**src/rtl/pwm_duty_capture.sv**
```systemverilog
// PWM duty-cycle receiver: recovers the DATA_W-bit value encoded as high time in a 2^DATA_W period.
// Define PWM_CAP_STICKY_ERR_EN to make err a level that holds until rst or en low.
module pwm_duty_capture #(
  parameter int unsigned DATA_W      = 4,
  parameter int unsigned SYNC_STAGES = 2,
  parameter int unsigned TIMEOUT     = 2 * (2 ** DATA_W)
) (
  input  logic              clk,
  input  logic              rst,
  input  logic              en,
  input  logic              pwm_in,
  output logic [DATA_W-1:0] value,
  output logic              valid,
  output logic              err,
  output logic              idle
);

  localparam int unsigned CW = $clog2(TIMEOUT + 1);
  localparam logic [CW-1:0] PERIOD = CW'(2 ** DATA_W);
  localparam logic [CW-1:0] TMO    = CW'(TIMEOUT);
  localparam logic [CW-1:0] ONE    = CW'(1);

  typedef enum logic [0:0] {StIdle, StMeasure} state_e;

  state_e                 state_q, state_d;
  logic [SYNC_STAGES-1:0] sync_q;
  logic                   p_q;
  logic [CW-1:0]          per_q, per_d, hi_q, hi_d;
  logic [DATA_W-1:0]      value_q, value_d;
  logic                   valid_q, valid_d, err_q, err_d, idle_q, idle_d;
  logic                   err_ev;
  logic                   s, rise;

  assign s    = sync_q[SYNC_STAGES-1];
  assign rise = s & ~p_q;

  always_comb begin
    state_d = state_q;
    per_d   = per_q;
    hi_d    = hi_q;
    value_d = value_q;
    valid_d = 1'b0;
    err_ev  = 1'b0;
    unique case (state_q)
      StIdle: begin
        if (rise && en) begin
          state_d = StMeasure;
          per_d   = ONE;
          hi_d    = ONE;
        end
      end
      StMeasure: begin
        if (!en) begin
          // en dominates a coincident rise: drop to idle silently
          state_d = StIdle;
        end else if (rise) begin
          per_d = ONE;
          hi_d  = ONE;
          if (per_q == PERIOD && hi_q < PERIOD) begin
            value_d = hi_q[DATA_W-1:0];
            valid_d = 1'b1;
          end else begin
            err_ev = 1'b1;
          end
        end else if (per_q == TMO) begin
          if (s) begin
            err_ev = 1'b1;
          end else begin
            value_d = '0;
            valid_d = 1'b1;
          end
          state_d = StIdle;
        end else begin
          // per_q is below TMO on this path, so the increment cannot pass saturation
          per_d = per_q + ONE;
          if (s && hi_q != TMO) hi_d = hi_q + ONE;
        end
      end
      default: state_d = StIdle;
    endcase
`ifdef PWM_CAP_STICKY_ERR_EN
    err_d = en ? (err_q | err_ev) : 1'b0;
`else
    err_d = err_ev;
`endif
    idle_d = (state_d == StIdle);
  end

  always_ff @(posedge clk or posedge rst) begin
    if (rst) begin
      state_q <= StIdle;
      sync_q  <= '0;
      p_q     <= 1'b0;
      per_q   <= '0;
      hi_q    <= '0;
      value_q <= '0;
      valid_q <= 1'b0;
      err_q   <= 1'b0;
      idle_q  <= 1'b1;
    end else begin
      state_q <= state_d;
      sync_q  <= {sync_q[SYNC_STAGES-2:0], pwm_in};
      p_q     <= s;
      per_q   <= per_d;
      hi_q    <= hi_d;
      value_q <= value_d;
      valid_q <= valid_d;
      err_q   <= err_d;
      idle_q  <= idle_d;
    end
  end

  assign value = value_q;
  assign valid = valid_q;
  assign err   = err_q;
  assign idle  = idle_q;

endmodule

```
**config.mk**
```make
export PLATFORM = ihp-sg13g2
export DESIGN_NAME = pwm_duty_capture
export DESIGN_NICKNAME = d
export VERILOG_FILES = /design/src/rtl/pwm_duty_capture.sv
export SDC_FILE = /design/constraint.sdc
export NUM_CORES = 1
export LEC_CHECK = 0
export ABC_CLOCK_PERIOD_IN_PS = 1150
export CORE_AREA = 18 18 81 84
export CTS_BUF_LIST = sg13g2_buf_2
export DETAILED_ROUTE_END_ITERATION = 7
export DIE_AREA = 0 0 99 102
export DONT_BUFFER_PORTS = 1
export HOLD_SLACK_MARGIN = 0.12
export PLACE_DENSITY = 0.78
export SLEW_MARGIN = 0
export SYNTH_ARGS = -nofsm -noshare
export SYNTH_HDL_FRONTEND = slang
export SYNTH_SLANG_ARGS = --single-unit
```
**constraint.sdc**
```tcl
create_clock -name clk -period 1.15 [get_ports clk]
set_input_delay 0.115 -clock clk [delete_from_list [all_inputs] [get_ports clk]]
set_output_delay 0.115 -clock clk [all_outputs]
set_load 0.005 [all_outputs]
```
==> Word-level counts from Yosys, hierarchy flattened <==
Index checks and enable logic that the tools add are counted.
Widths: inputs -> output; s select.
{ "word_totals": {"input_bits": 4, "out_inout_bits": 7, "regBits": 23, "wordCells": 63} }
{ "op_classes": {"n_lt_le_gt_ge": 1, "n_bitwise": 4, "n_reduce_logical": 7, "n_mux": 31, "eq_ne": 9, "add_sub_neg": 2} }
{ "ops": {"columns": ["operator", "n"], "rows": [
  ["$mux 6", 8],
  ["$pmux 6 s2", 2],
  ["$mux 1", 16],
  ["$mux 4", 4],
  ["$add 6x1->6 const B", 2],
  ["$eq 6x5->1 const B", 1],
  ["$eq 6x6->1 const B", 1],
  ["$lt 6x5->1 const B", 1],
  ["$ne 6x6->1 const B", 1],
  ["$reduce_and 5->1", 1],
  ["$ne 2x1->1 const B", 2],
  ["$ne 2x2->1 const B", 2],
  ["$reduce_and 4->1", 1],
  ["$logic_and 1x1->1", 3],
  ["$ne 3x1->1 const B", 1],
  ["$ne 3x3->1 const B", 1],
  ["$not 1->1", 3],
  ["$reduce_and 3->1", 1],
  ["$pmux 1 s2", 1],
  ["$reduce_bool 2->1", 1],
  ["$and 1x1->1", 1]
]} }

==> Depth between registers and ports, before layout <==
Gate-level depths: netlist (run 1).
{ "logic_depth": {"depth_word": 7, "depth_mapped": 6, "ltp_nobuf": 5} }

==> Worst setup path after synthesis (run 1) <==
No wires, ideal clock.
{ "synth_timing": {"path_type": "register -> register", "startpoint": "reg per_q[0]", "endpoint": "reg value_q[0] (netlist: value[0])", "setup_slack_ns": 0.117, "path_buffers": 0, "setup_ns": 0.135, "arrival_ns": 0.898, "period_less_slack_ns": 1.033, "required_ns": 1.015, "stages_incl_launch_ff": 5, "cell_sequence": "dfrbpq_1 -> nor4_2 -> and3_1 -> nand4_1 -> o21ai_1"} }
{ "synth_between": {"elab_chain_len": 4, "word_cells_on_any_way": 6, "classes_between": "eq/ne (3); reduce/logical (3)"} }
{ "synth_rtl": {"columns": ["element", "line", "source"], "rows": [
  ["start, declared", "28", "logic [CW-1:0] per_q, per_d, hi_q, hi_d;"],
  ["start signal, assigned", "104", "per_q <= per_d;"],
  ["$eq 6x5->1", "59", "if (per_q == PERIOD && hi_q < PERIOD) begin"],
  ["$logic_and 1x1->1", "59", null],
  ["$ne 2x1->1 (no source line)", null, null],
  ["$reduce_and 5->1 (no source line) *", null, null],
  ["end signal, assigned", "106", "value_q <= value_d;"],
  ["end, declared", "29", "logic [DATA_W-1:0] value_q, value_d;"]
]} }
Every way passes the cells marked *; elsewhere a longest branch is shown, timed or not.
A chain may end at the register's enable or synchronous reset.

==> Final worst setup path (run 1) <==
{ "layout_timing": {"startpoint": "in en", "endpoint": "reg value_q[2] (netlist: value[2])"} }
{ "layout_between": {"elab_chain_len": 1} }
{ "layout_rtl": {"columns": ["element", "line", "source"], "rows": [
  ["start, declared", "10", "input logic en,"],
  ["$reduce_and 5->1 (no source line)", null, null]
]} }
Every way passes these cells.

==> results of run 1 <==
-- state kept, by name, indices dropped and copies added, names as in the netlist --
register	count
hi_q	6
per_q	6
value	4
sync_q	2
err	1
idle	1
p_q	1
state_q	1
valid	1
-- power breakdown --
group	switching [W]	total [W]	internal, W
registers	0.0000381	0.00117	0.00114
clock network	0.000158	0.000248	0.0000896
logic	0.0000731	0.000129	0.0000561
total	0.000269	0.00155	0.00128
-- kinds of logic (layout without fill, tap and decap cells) --
kind of cell | Yosys count | after routing
buffers and inverters | 13 | 33
xor gates and xnor gates | 2 | 2
and+or+nand+nor | 48 | 48
DFF | 23 | 23
AOI/OAI and AO/OA | 28 | 28
-- synth_stat cells, drive strengths merged --
| library cell | number | area share, % |
|---|---|---|
| a221oi | 2 | 1.5 |
| nand3 | 8 | 3.7 |
| a21oi | 6 | 3.1 |
| nor2b | 4 | 1.9 |
| nor4 | 2 | 1.7 |
| o21ai | 19 | 8.8 |
| nand3b | 1 | 0.65 |
| nand2 | 8 | 3.0 |
| buf | 3 | 1.1 |
| nor2 | 4 | 1.5 |
| nand4 | 6 | 3.3 |
| and2 | 5 | 2.3 |
| xnor2 | 2 | 1.5 |
| dfrbpq | 23 | 57 |
| inv | 10 | 2.8 |
| and4 | 1 | 0.83 |
| nand2b | 7 | 3.2 |
| a22oi | 1 | 0.55 |
| and3 | 2 | 1.3 |
-- worst max-delay path, cell delays in order --
cell           delay, ps
dlygate4sd3_1        350
buf_1                130
buf_2                150
nand2_2               90
a221oi_1             100
buf_2                120
nand2b_1              70
o21ai_1               40
-- cell type report --
cell class / instances / share of cell area, %
inverters: 10 / 2.51
flip-flops and latches: 23 / 52.2
repair buffers: 17 / 7.62
multi-input cells: 78 / 35.3
clock buffers: 5 / 2.09
clock inverters: 1 / 0.251
-- repair_timing --
item | CTS | global route
setup buffers | 1 | 4
hold buffers | 3 | 0
setup endpoints to repair | 3 | 10
pin swaps | 2 | 2
endpoints found under the hold margin | 16 | 0
resized for setup | 0 | 7
-- metal layers --
metal   global-route usage [%]  part of all wire (%)  vias to the layer above
Metal1                       -                     -                      458
Metal2                    13.3                    55                      384
Metal3                    6.65                    40                       35
Metal4                       0                   4.9                        0
Metal5                       0                     0                        -
-- how the worst max path moves through the flow --
stage                        start  endpoint  cells after the start
after global routing      per_q[1]  value[2]                      6
after global placement    per_q[1]  value[3]                      5
after detailed placement  per_q[1]  value[2]                      5
after CTS                 per_q[1]  value[2]                      4
after floorplan           per_q[0]  value[0]                      4
final                           en  value[2]                      8
-- metrics by stage --
step                hold WS [ps]  utilization (%)  instances  power (W)
finish                       141             54.1        134    0.00155
global route                 152             54.1        134    0.00162
CTS                          135             52.3        128    0.00154
detailed placement           147             49.6        118    0.00129
global placement             147             49.6        118    0.00128
floorplan                    147                -        114    0.00126
-- placed cells by master (no fill, tap or decap), drive strengths merged, types with 2 or more instances in the layout --
master and n:
a221oi 2, a21oi 6, inv 11, nand4 6, buf 19, and3 2
nor4 2, nor2 4, o21ai 19, nor2b 4, dfrbpq 23, and2 5
dlygate4sd3 3, nand2b 7, nand2 8, xnor2 2, nand3 8
==> flow_summary.yaml, run 1 <==
cts:
  clock_latency_ps: 200
  cts_buffers: 5
  cts_tree: "built"
  root_buffer: "buf_2"
  clk_pin_slew_ps: 70
  htree_levels: 2
  clockBufferDepth: 2
  clock-sinks: 23
placed_design:
  gp_congestion: 0.455
  dpl.hpwl_mm: 2.28
  preCtsSetupSlack_ps: 5.74
  placed_area_um2: 1990
  port_buffers: 0
critical_path:
  start_kind: "primary input"
  r2r_slack_ps: 60
  cp_max_fo: 8
  worstPathArrival_ps: 1190
  reg2reg_from: "per_q[1]"
  reg2reg_depth: 6
  critical_path_required_ps: 1230
  regToRegEndpoint: "value[2]"
  end_kind: "flip-flop"
  criticalPathCategory: "primary input to flip-flop"
grt:
  grt_pass1_wl_mm: 5.19
  grt_pass1_vias: 845
  track_usage_pct: 4.82
  grt-ovfl-total: 0
  grt_max_degree: 13
  antenna_found_initial: 0
logic_synthesis:
  yosysSeqAreaShare_pct: 57.4
  syn_area_per_cell_um2: 17.2
  synth_comb_area_leader: "simple AND/OR/NAND/NOR gates"
  syn_area_um2: 1960
  synthXorXnorAreaFrac_pct: 1.48
  synthMuxAreaShare_pct: 0
  netlist_instances: 114
  ys_warn_count: 1
  synth_seq_cells: 23
  syn-num-nets: 118
  ys_types: 21
  synth-simple-area-share_pct: 23.3
  synth_compound_area_share_pct: 13.9
timing:
  finalSetupTns_ps: 0
  worst_pin_slew_ps: 217
  period_needed_ps: 1110
  finClkSkew_ps: 8.84
  drv_slew: 0
  setup_violations: 0
  drv_fanout: 0
  clock.fmax_mhz: 899
  final_hold_viol_count: 0
  maxSlewHeadroom_pct: 91.3
  fin_crit_sh_pct: 96.7
  setup_slack_ps: 37.9
detailed_routing:
  viasPerCell: 6.54
  wl_per_cell_um: 24.0
  wl_metal4_um: 157
  ant_nets: 0
  drc: 0
  drt_iter0_markers: 67
  wirelength_mm: 3.22
  via_count: 877
  metal3_length_mm: 1.30
  wl_metal2_mm: 1.76
  dr.pass1.iters: 4
min_path:
  hold_depth: 3
  hp-start: "en"
  holdCritPathClass: "primary input to flip-flop"
  hold_end: "hi_q[4]"
layout:
  fill_cells: 221
  layout.nets: 139
  design_area_um2: 2170
  n_antenna_cell: 0
  final_layout_size_suffix_gt1_share_pct: 13.4
  areaGrowthSynthToFinish_pct: 10.5
  multi_input_area_um2: 766
  ff_latch_area_um2: 1130
run:
  drv_cap: 0
power_and_ir_drop:
  p_per_area_nw_per_um2: 715
  ir_worst_vdd_mv: 2.72
  leakagePower_nw: 125
floorplanning:
  core_area_um2: 4010
  start_util_pct: 48.9
  tap_cells: 0
  io_pins: 11
  rows: 17
  die_area_um2: 10100
  die_width_um: 99
  die_height_um: 102
status:
  status: "complete, no violations"
Note: power is estimated with default switching activity, not from simulation.
==> inputs of run 2 (changes only) <==
--- a/config.mk
+++ b/config.mk
@@ -12,7 +12,7 @@
 export DIE_AREA = 0 0 99 102
 export DONT_BUFFER_PORTS = 1
 export HOLD_SLACK_MARGIN = 0.12
-export PLACE_DENSITY = 0.78
+export PLACE_DENSITY_LB_ADDON = 0.08
 export SLEW_MARGIN = 0
 export SYNTH_ARGS = -nofsm -noshare
 export SYNTH_HDL_FRONTEND = slang
==> run 2 against run 1 <==
Against the previous run:
- utilization up 0.45 points
- critical path type is now flip-flop to flip-flop
- sequential share of layout area down 0.60 points
- worst setup slack better by 29 ps
- highest routed layer unchanged
- sequential power about the same
- largest cell class unchanged
- first-iteration DRC count down 43%
- critical endpoint unchanged
==> flow_summary.yaml, run 2 (synthesis results as in run 1) <==
timing:
  drv_slew: 0
  fin_crit_sh_pct: 94.2
  finClkSkew_ps: 9.70
  drv_fanout: 0
  setup_violations: 0
  clock.fmax_mhz: 923
  final_hold_viol_count: 0
  maxSlewHeadroom_pct: 90.7
  finalSetupTns_ps: 0
  period_needed_ps: 1080
  worst_pin_slew_ps: 232
floorplanning:
  core_area_um2: 4010
  die_area_um2: 10100
  rows: 17
  start_util_pct: 48.9
  die_width_um: 99
  io_pins: 11
  tap_cells: 0
  die_height_um: 102
layout:
  layout_common_cells: "dfrbpq_1, o21ai_1, buf_1"
  areaGrowthSynthToFinish_pct: 11.5
  final_common_cell: "dfrbpq_1"
  layout.nets: 142
  final_layout_size_suffix_gt1_share_pct: 9.49
  fill_cells: 232
  n_antenna_cell: 0
detailed_routing:
  wl_metal4_um: 35
  wirelength_mm: 3.17
  viasPerCell: 6.51
  metal3_length_mm: 1.50
  ant_nets: 0
  drt_iter0_markers: 38
  via_count: 892
  wl_metal2_mm: 1.63
  dr.pass1.iters: 4
  drc: 0
  wl_per_cell_um: 23.1
power_and_ir_drop:
  power_w: 0.00155
  p_sw_w: 0.000272
  leakagePower_nw: 122
  p_int_w: 0.00128
  p_per_area_nw_per_um2: 710
  switching_share_pct: 17.5
  ir_worst_vdd_mv: 3.58
  p_clk_share_pct: 16.5
  pwr-share-comb_pct: 8.6
  power.share.sequential_pct: 74.9
cts:
  htree_levels: 2
  root_buffer: "buf_2"
  clock-sinks: 23
  clk_pin_slew_ps: 70
  cts_tree: "built"
  clock_latency_ps: 200
  cts_buffers: 5
  clockBufferDepth: 2
critical_path:
  critical_path_required_ps: 1230
  r2r_slack_ps: 70
  regToRegEndpoint: "value[2]"
  end_kind: "flip-flop"
  cp_max_fo: 5
  criticalPathCategory: "flip-flop to flip-flop"
  reg2reg_depth: 6
  start_kind: "flip-flop"
  reg2reg_from: "per_q[2]"
  worstPathArrival_ps: 1160
grt:
  use_metal4_pct: 0
  grt_max_degree: 12
  grt-ovfl-total: 0
  grt_pass1_wl_mm: 5.31
  grt.busiest_layer: "Metal2"
  grt_pass1_vias: 916
  grt_use_metal2_pct: 11.0
  grt.metal3_usage_pct: 8.06
  track_usage_pct: 4.70
  antenna_found_initial: 0
min_path:
  holdCritPathClass: "primary input to flip-flop"
  hold_depth: 3
  hp-start: "en"
  hold_end: "hi_q[4]"
placed_design:
  port_buffers: 0
  dpl.hpwl_mm: 2.30
  gp_congestion: 0.455
run:
  drv_cap: 0
status:
  status: "complete, no violations"
## run 2: power groups by stage
stage	combinational (W)	clock, W	sequential, W
after floorplan	0.0000785	0	0.00118
after global placement	0.000115	0	0.00118
after detailed placement	0.000116	0	0.00118
after CTS	0.000127	0.000265	0.00116
after global routing	0.000152	0.000296	0.00116
final	0.000134	0.000256	0.00116
## run 2: what timing repair did
action / in CTS / in global routing
hold buffers: 4 / 0
endpoints found under the setup margin: 0 / 6
setup buffers: 0 / 4
endpoints found under the hold margin: 17 / 0
resized for setup: 0 / 3
## run 2: worst max path at each step
stage	start	to	slack, ps
2_1_floorplan	per_q[0]	value[0]	120
3_3_place_gp	per_q[2]	value[1]	60
3_5_place_dp	per_q[2]	value[3]	60
4_1_cts	per_q[2]	value[2]	30
5_1_grt	sync_q[1]	hi_q[1]	-20
6_report	per_q[2]	value[2]	70
## run 2: per-stage QoR
step | instance area [um^2] | hold WS, ps | util (%) | cells | worst slack (ps)
after CTS | 2140 | 121 | 53.3 | 132 | 31.9
after detailed placement | 2020 | 147 | 50.4 | 122 | 62.3
after global placement | 2020 | 147 | 50.4 | 122 | 60.5
final | 2190 | 127 | 54.5 | 137 | 66.6
after floorplan | 1960 | 147 | - | 114 | 117
after global routing | 2190 | 129 | 54.5 | 137 | -15.4
## run 2: final cells by class
cell class	count	area, um^2	area share [%]
Clock inverter	1	5.44	0.249
Multi-Input combinational cell	78	758	34.7
Sequential cell	23	1130	51.6
Timing Repair Buffer	20	194	8.88
Clock buffer	5	45.4	2.07
Inverter	10	54.4	2.49
## run 2: worst max-delay path, stage by stage, from the launching register on
cell	delay, ps
dfrbpq_2	220
nor4_2	210
nand2_1	120
a221oi_1	170
buf_2	130
nand2b_1	80
o21ai_1	40
## run 2: metal layers
layer	vias to the layer above	share of wire, %
Metal1	464	-
Metal2	412	51
Metal3	16	47
Metal4	0	1.1
Metal5	-	0
==> inputs of run 3 (changes only) <==
--- a/config.mk
+++ b/config.mk
@@ -13,6 +13,7 @@
 export DONT_BUFFER_PORTS = 1
 export HOLD_SLACK_MARGIN = 0.12
 export PLACE_DENSITY_LB_ADDON = 0.08
+export REMOVE_ABC_BUFFERS = 1
 export SLEW_MARGIN = 0
 export SYNTH_ARGS = -nofsm -noshare
 export SYNTH_HDL_FRONTEND = slang
==> run 3 against run 2 <==
Against the previous run:
- critical endpoint is now value[3]
- critical path depth unchanged
- global-route usage increased by 0.30 points
- largest power group unchanged
- utilization up 0.32 points
==> flow_summary.yaml, run 3 (synthesis results as in run 1) <==
status:
  status: "complete, no violations"
cts:
  htree_levels: 2
  clk_pin_slew_ps: 70
  clockBufferDepth: 2
  cts_tree: "built"
  root_buffer: "buf_2"
  clock_latency_ps: 200
  clock-sinks: 23
  cts_buffers: 5
critical_path:
  end_kind: "flip-flop"
  critical_path_required_ps: 1220
  worstPathArrival_ps: 1210
  r2r_slack_ps: 8
  cp_max_fo: 4
  start_kind: "flip-flop"
  criticalPathCategory: "flip-flop to flip-flop"
grt:
  track_usage_pct: 5.01
  grt_max_degree: 12
  antenna_found_initial: 0
  grt-ovfl-total: 0
  grt_pass1_vias: 904
  grt_pass1_wl_mm: 5.40
timing:
  setup_slack_ps: 7.71
  drv_slew: 0
  clock.fmax_mhz: 875
  fin_hold_ws_ps: 144
  setup_violations: 0
  worst_pin_slew_ps: 234
  final_hold_viol_count: 0
  maxSlewHeadroom_pct: 90.6
  drv_fanout: 0
  fin_crit_sh_pct: 99.3
  finClkSkew_ps: 6.78
  period_needed_ps: 1140
  rsz0062_at_grt: "true"
power_and_ir_drop:
  pwr-share-comb_pct: 8.5
  p_clk_share_pct: 16.2
  switching_share_pct: 17.4
  p_int_w: 0.00128
  p_sw_w: 0.000270
  power.share.sequential_pct: 75.4
  p_per_area_nw_per_um2: 706
  ir_worst_vdd_mv: 4.45
  leakagePower_nw: 120
layout:
  final_layout_size_suffix_gt1_share_pct: 12.5
  final_common_cell: "dfrbpq_1"
  layout.nets: 141
  multi_input_area_um2: 777
  layout_common_cells: "dfrbpq_1, o21ai_1, inv_1, buf_1"
  fill_cells: 232
  ff_latch_area_um2: 1130
  n_antenna_cell: 0
  areaGrowthSynthToFinish_pct: 12.1
floorplanning:
  die_height_um: 102
  start_util_pct: 48.9
  core_area_um2: 4010
  io_pins: 11
  die_area_um2: 10100
  tap_cells: 0
  rows: 17
  die_width_um: 99
min_path:
  holdCritPathClass: "primary input to flip-flop"
detailed_routing:
  via_count: 898
  drt_iter0_markers: 52
  viasPerCell: 6.60
  ant_nets: 0
  dr.pass1.iters: 4
  wl_per_cell_um: 24.6
  drc: 0
  wirelength_mm: 3.35
placed_design:
  dpl.hpwl_mm: 2.34
  gp_congestion: 0.458
  preCtsSetupSlack_ps: 19.6
  port_buffers: 0
run:
  drv_cap: 0
## run 3: area by class of cell
class,count,area share (%)
inverters,10,2.48
repair buffers,19,8.50
clock buffers,5,2.06
multi-input cells,78,35.3
clock inverters,1,0.248
flip-flops and latches,23,51.4
## run 3: what timing repair did
action | 4_1_cts | 5_1_grt
gates resized for setup | 0 | 6
endpoints found under the setup margin | 1 | 8
pin swaps | 2 | 3
hold buffers | 4 | 0
setup buffers | 1 | 3
endpoints found under the hold margin | 15 | 0
## run 3: worst paths after layout
path	end	from	depth (start not counted)
setup / recovery	value[3]	per_q[1]	6
hold / removal	state_q	en	3
setup reg to reg	value[3]	per_q[1]	6
hold reg to reg	sync_q[1]	sync_q[0]	0
max in group asynchronous	valid	rst	2
min in group asynchronous	hi_q[3]	rst	1
## run 3: routing by layer
| layer | up-vias | track usage [%] | wire length, um |
|---|---|---|---|
| Metal2 | 405 | 12.8 | 1820 |
| Metal1 | 461 | - | - |
| Metal4 | 0 | 0 | 149 |
| Metal3 | 32 | 7.69 | 1380 |
| Metal5 | - | 0 | 0 |
## run 3: metrics by stage
| stage | instance area, um^2 | total power, W | util [%] | instances | setup TNS, ps |
|---|---|---|---|---|---|
| 2_1_floorplan | 1940 | 0.00125 | - | 111 | 0 |
| 3_3_place_gp | 2010 | 0.00129 | 50.2 | 121 | 0 |
| 3_5_place_dp | 2010 | 0.00129 | 50.2 | 121 | 0 |
| 4_1_cts | 2140 | 0.00155 | 53.3 | 132 | 0 |
| 5_1_grt | 2200 | 0.00162 | 54.8 | 136 | -363 |
| 6_report | 2200 | 0.00155 | 54.8 | 136 | 0 |
## run 3: worst max-delay path, cell delays in order (launching register included)
cell      delay (ps)
dfrbpq_2         210
nor4_2           230
buf_1            120
and3_1           130
nand4_1          120
buf_4            120
o21ai_1           80
## run 3: power groups by stage
stage               Clock [W]  Combinational, W  Sequential, W
floorplan                   0         0.0000722        0.00118
global route         0.000298          0.000149        0.00117
global placement            0          0.000106        0.00119
finish               0.000251          0.000131        0.00117
CTS                  0.000260          0.000119        0.00117
detailed placement          0          0.000107        0.00119
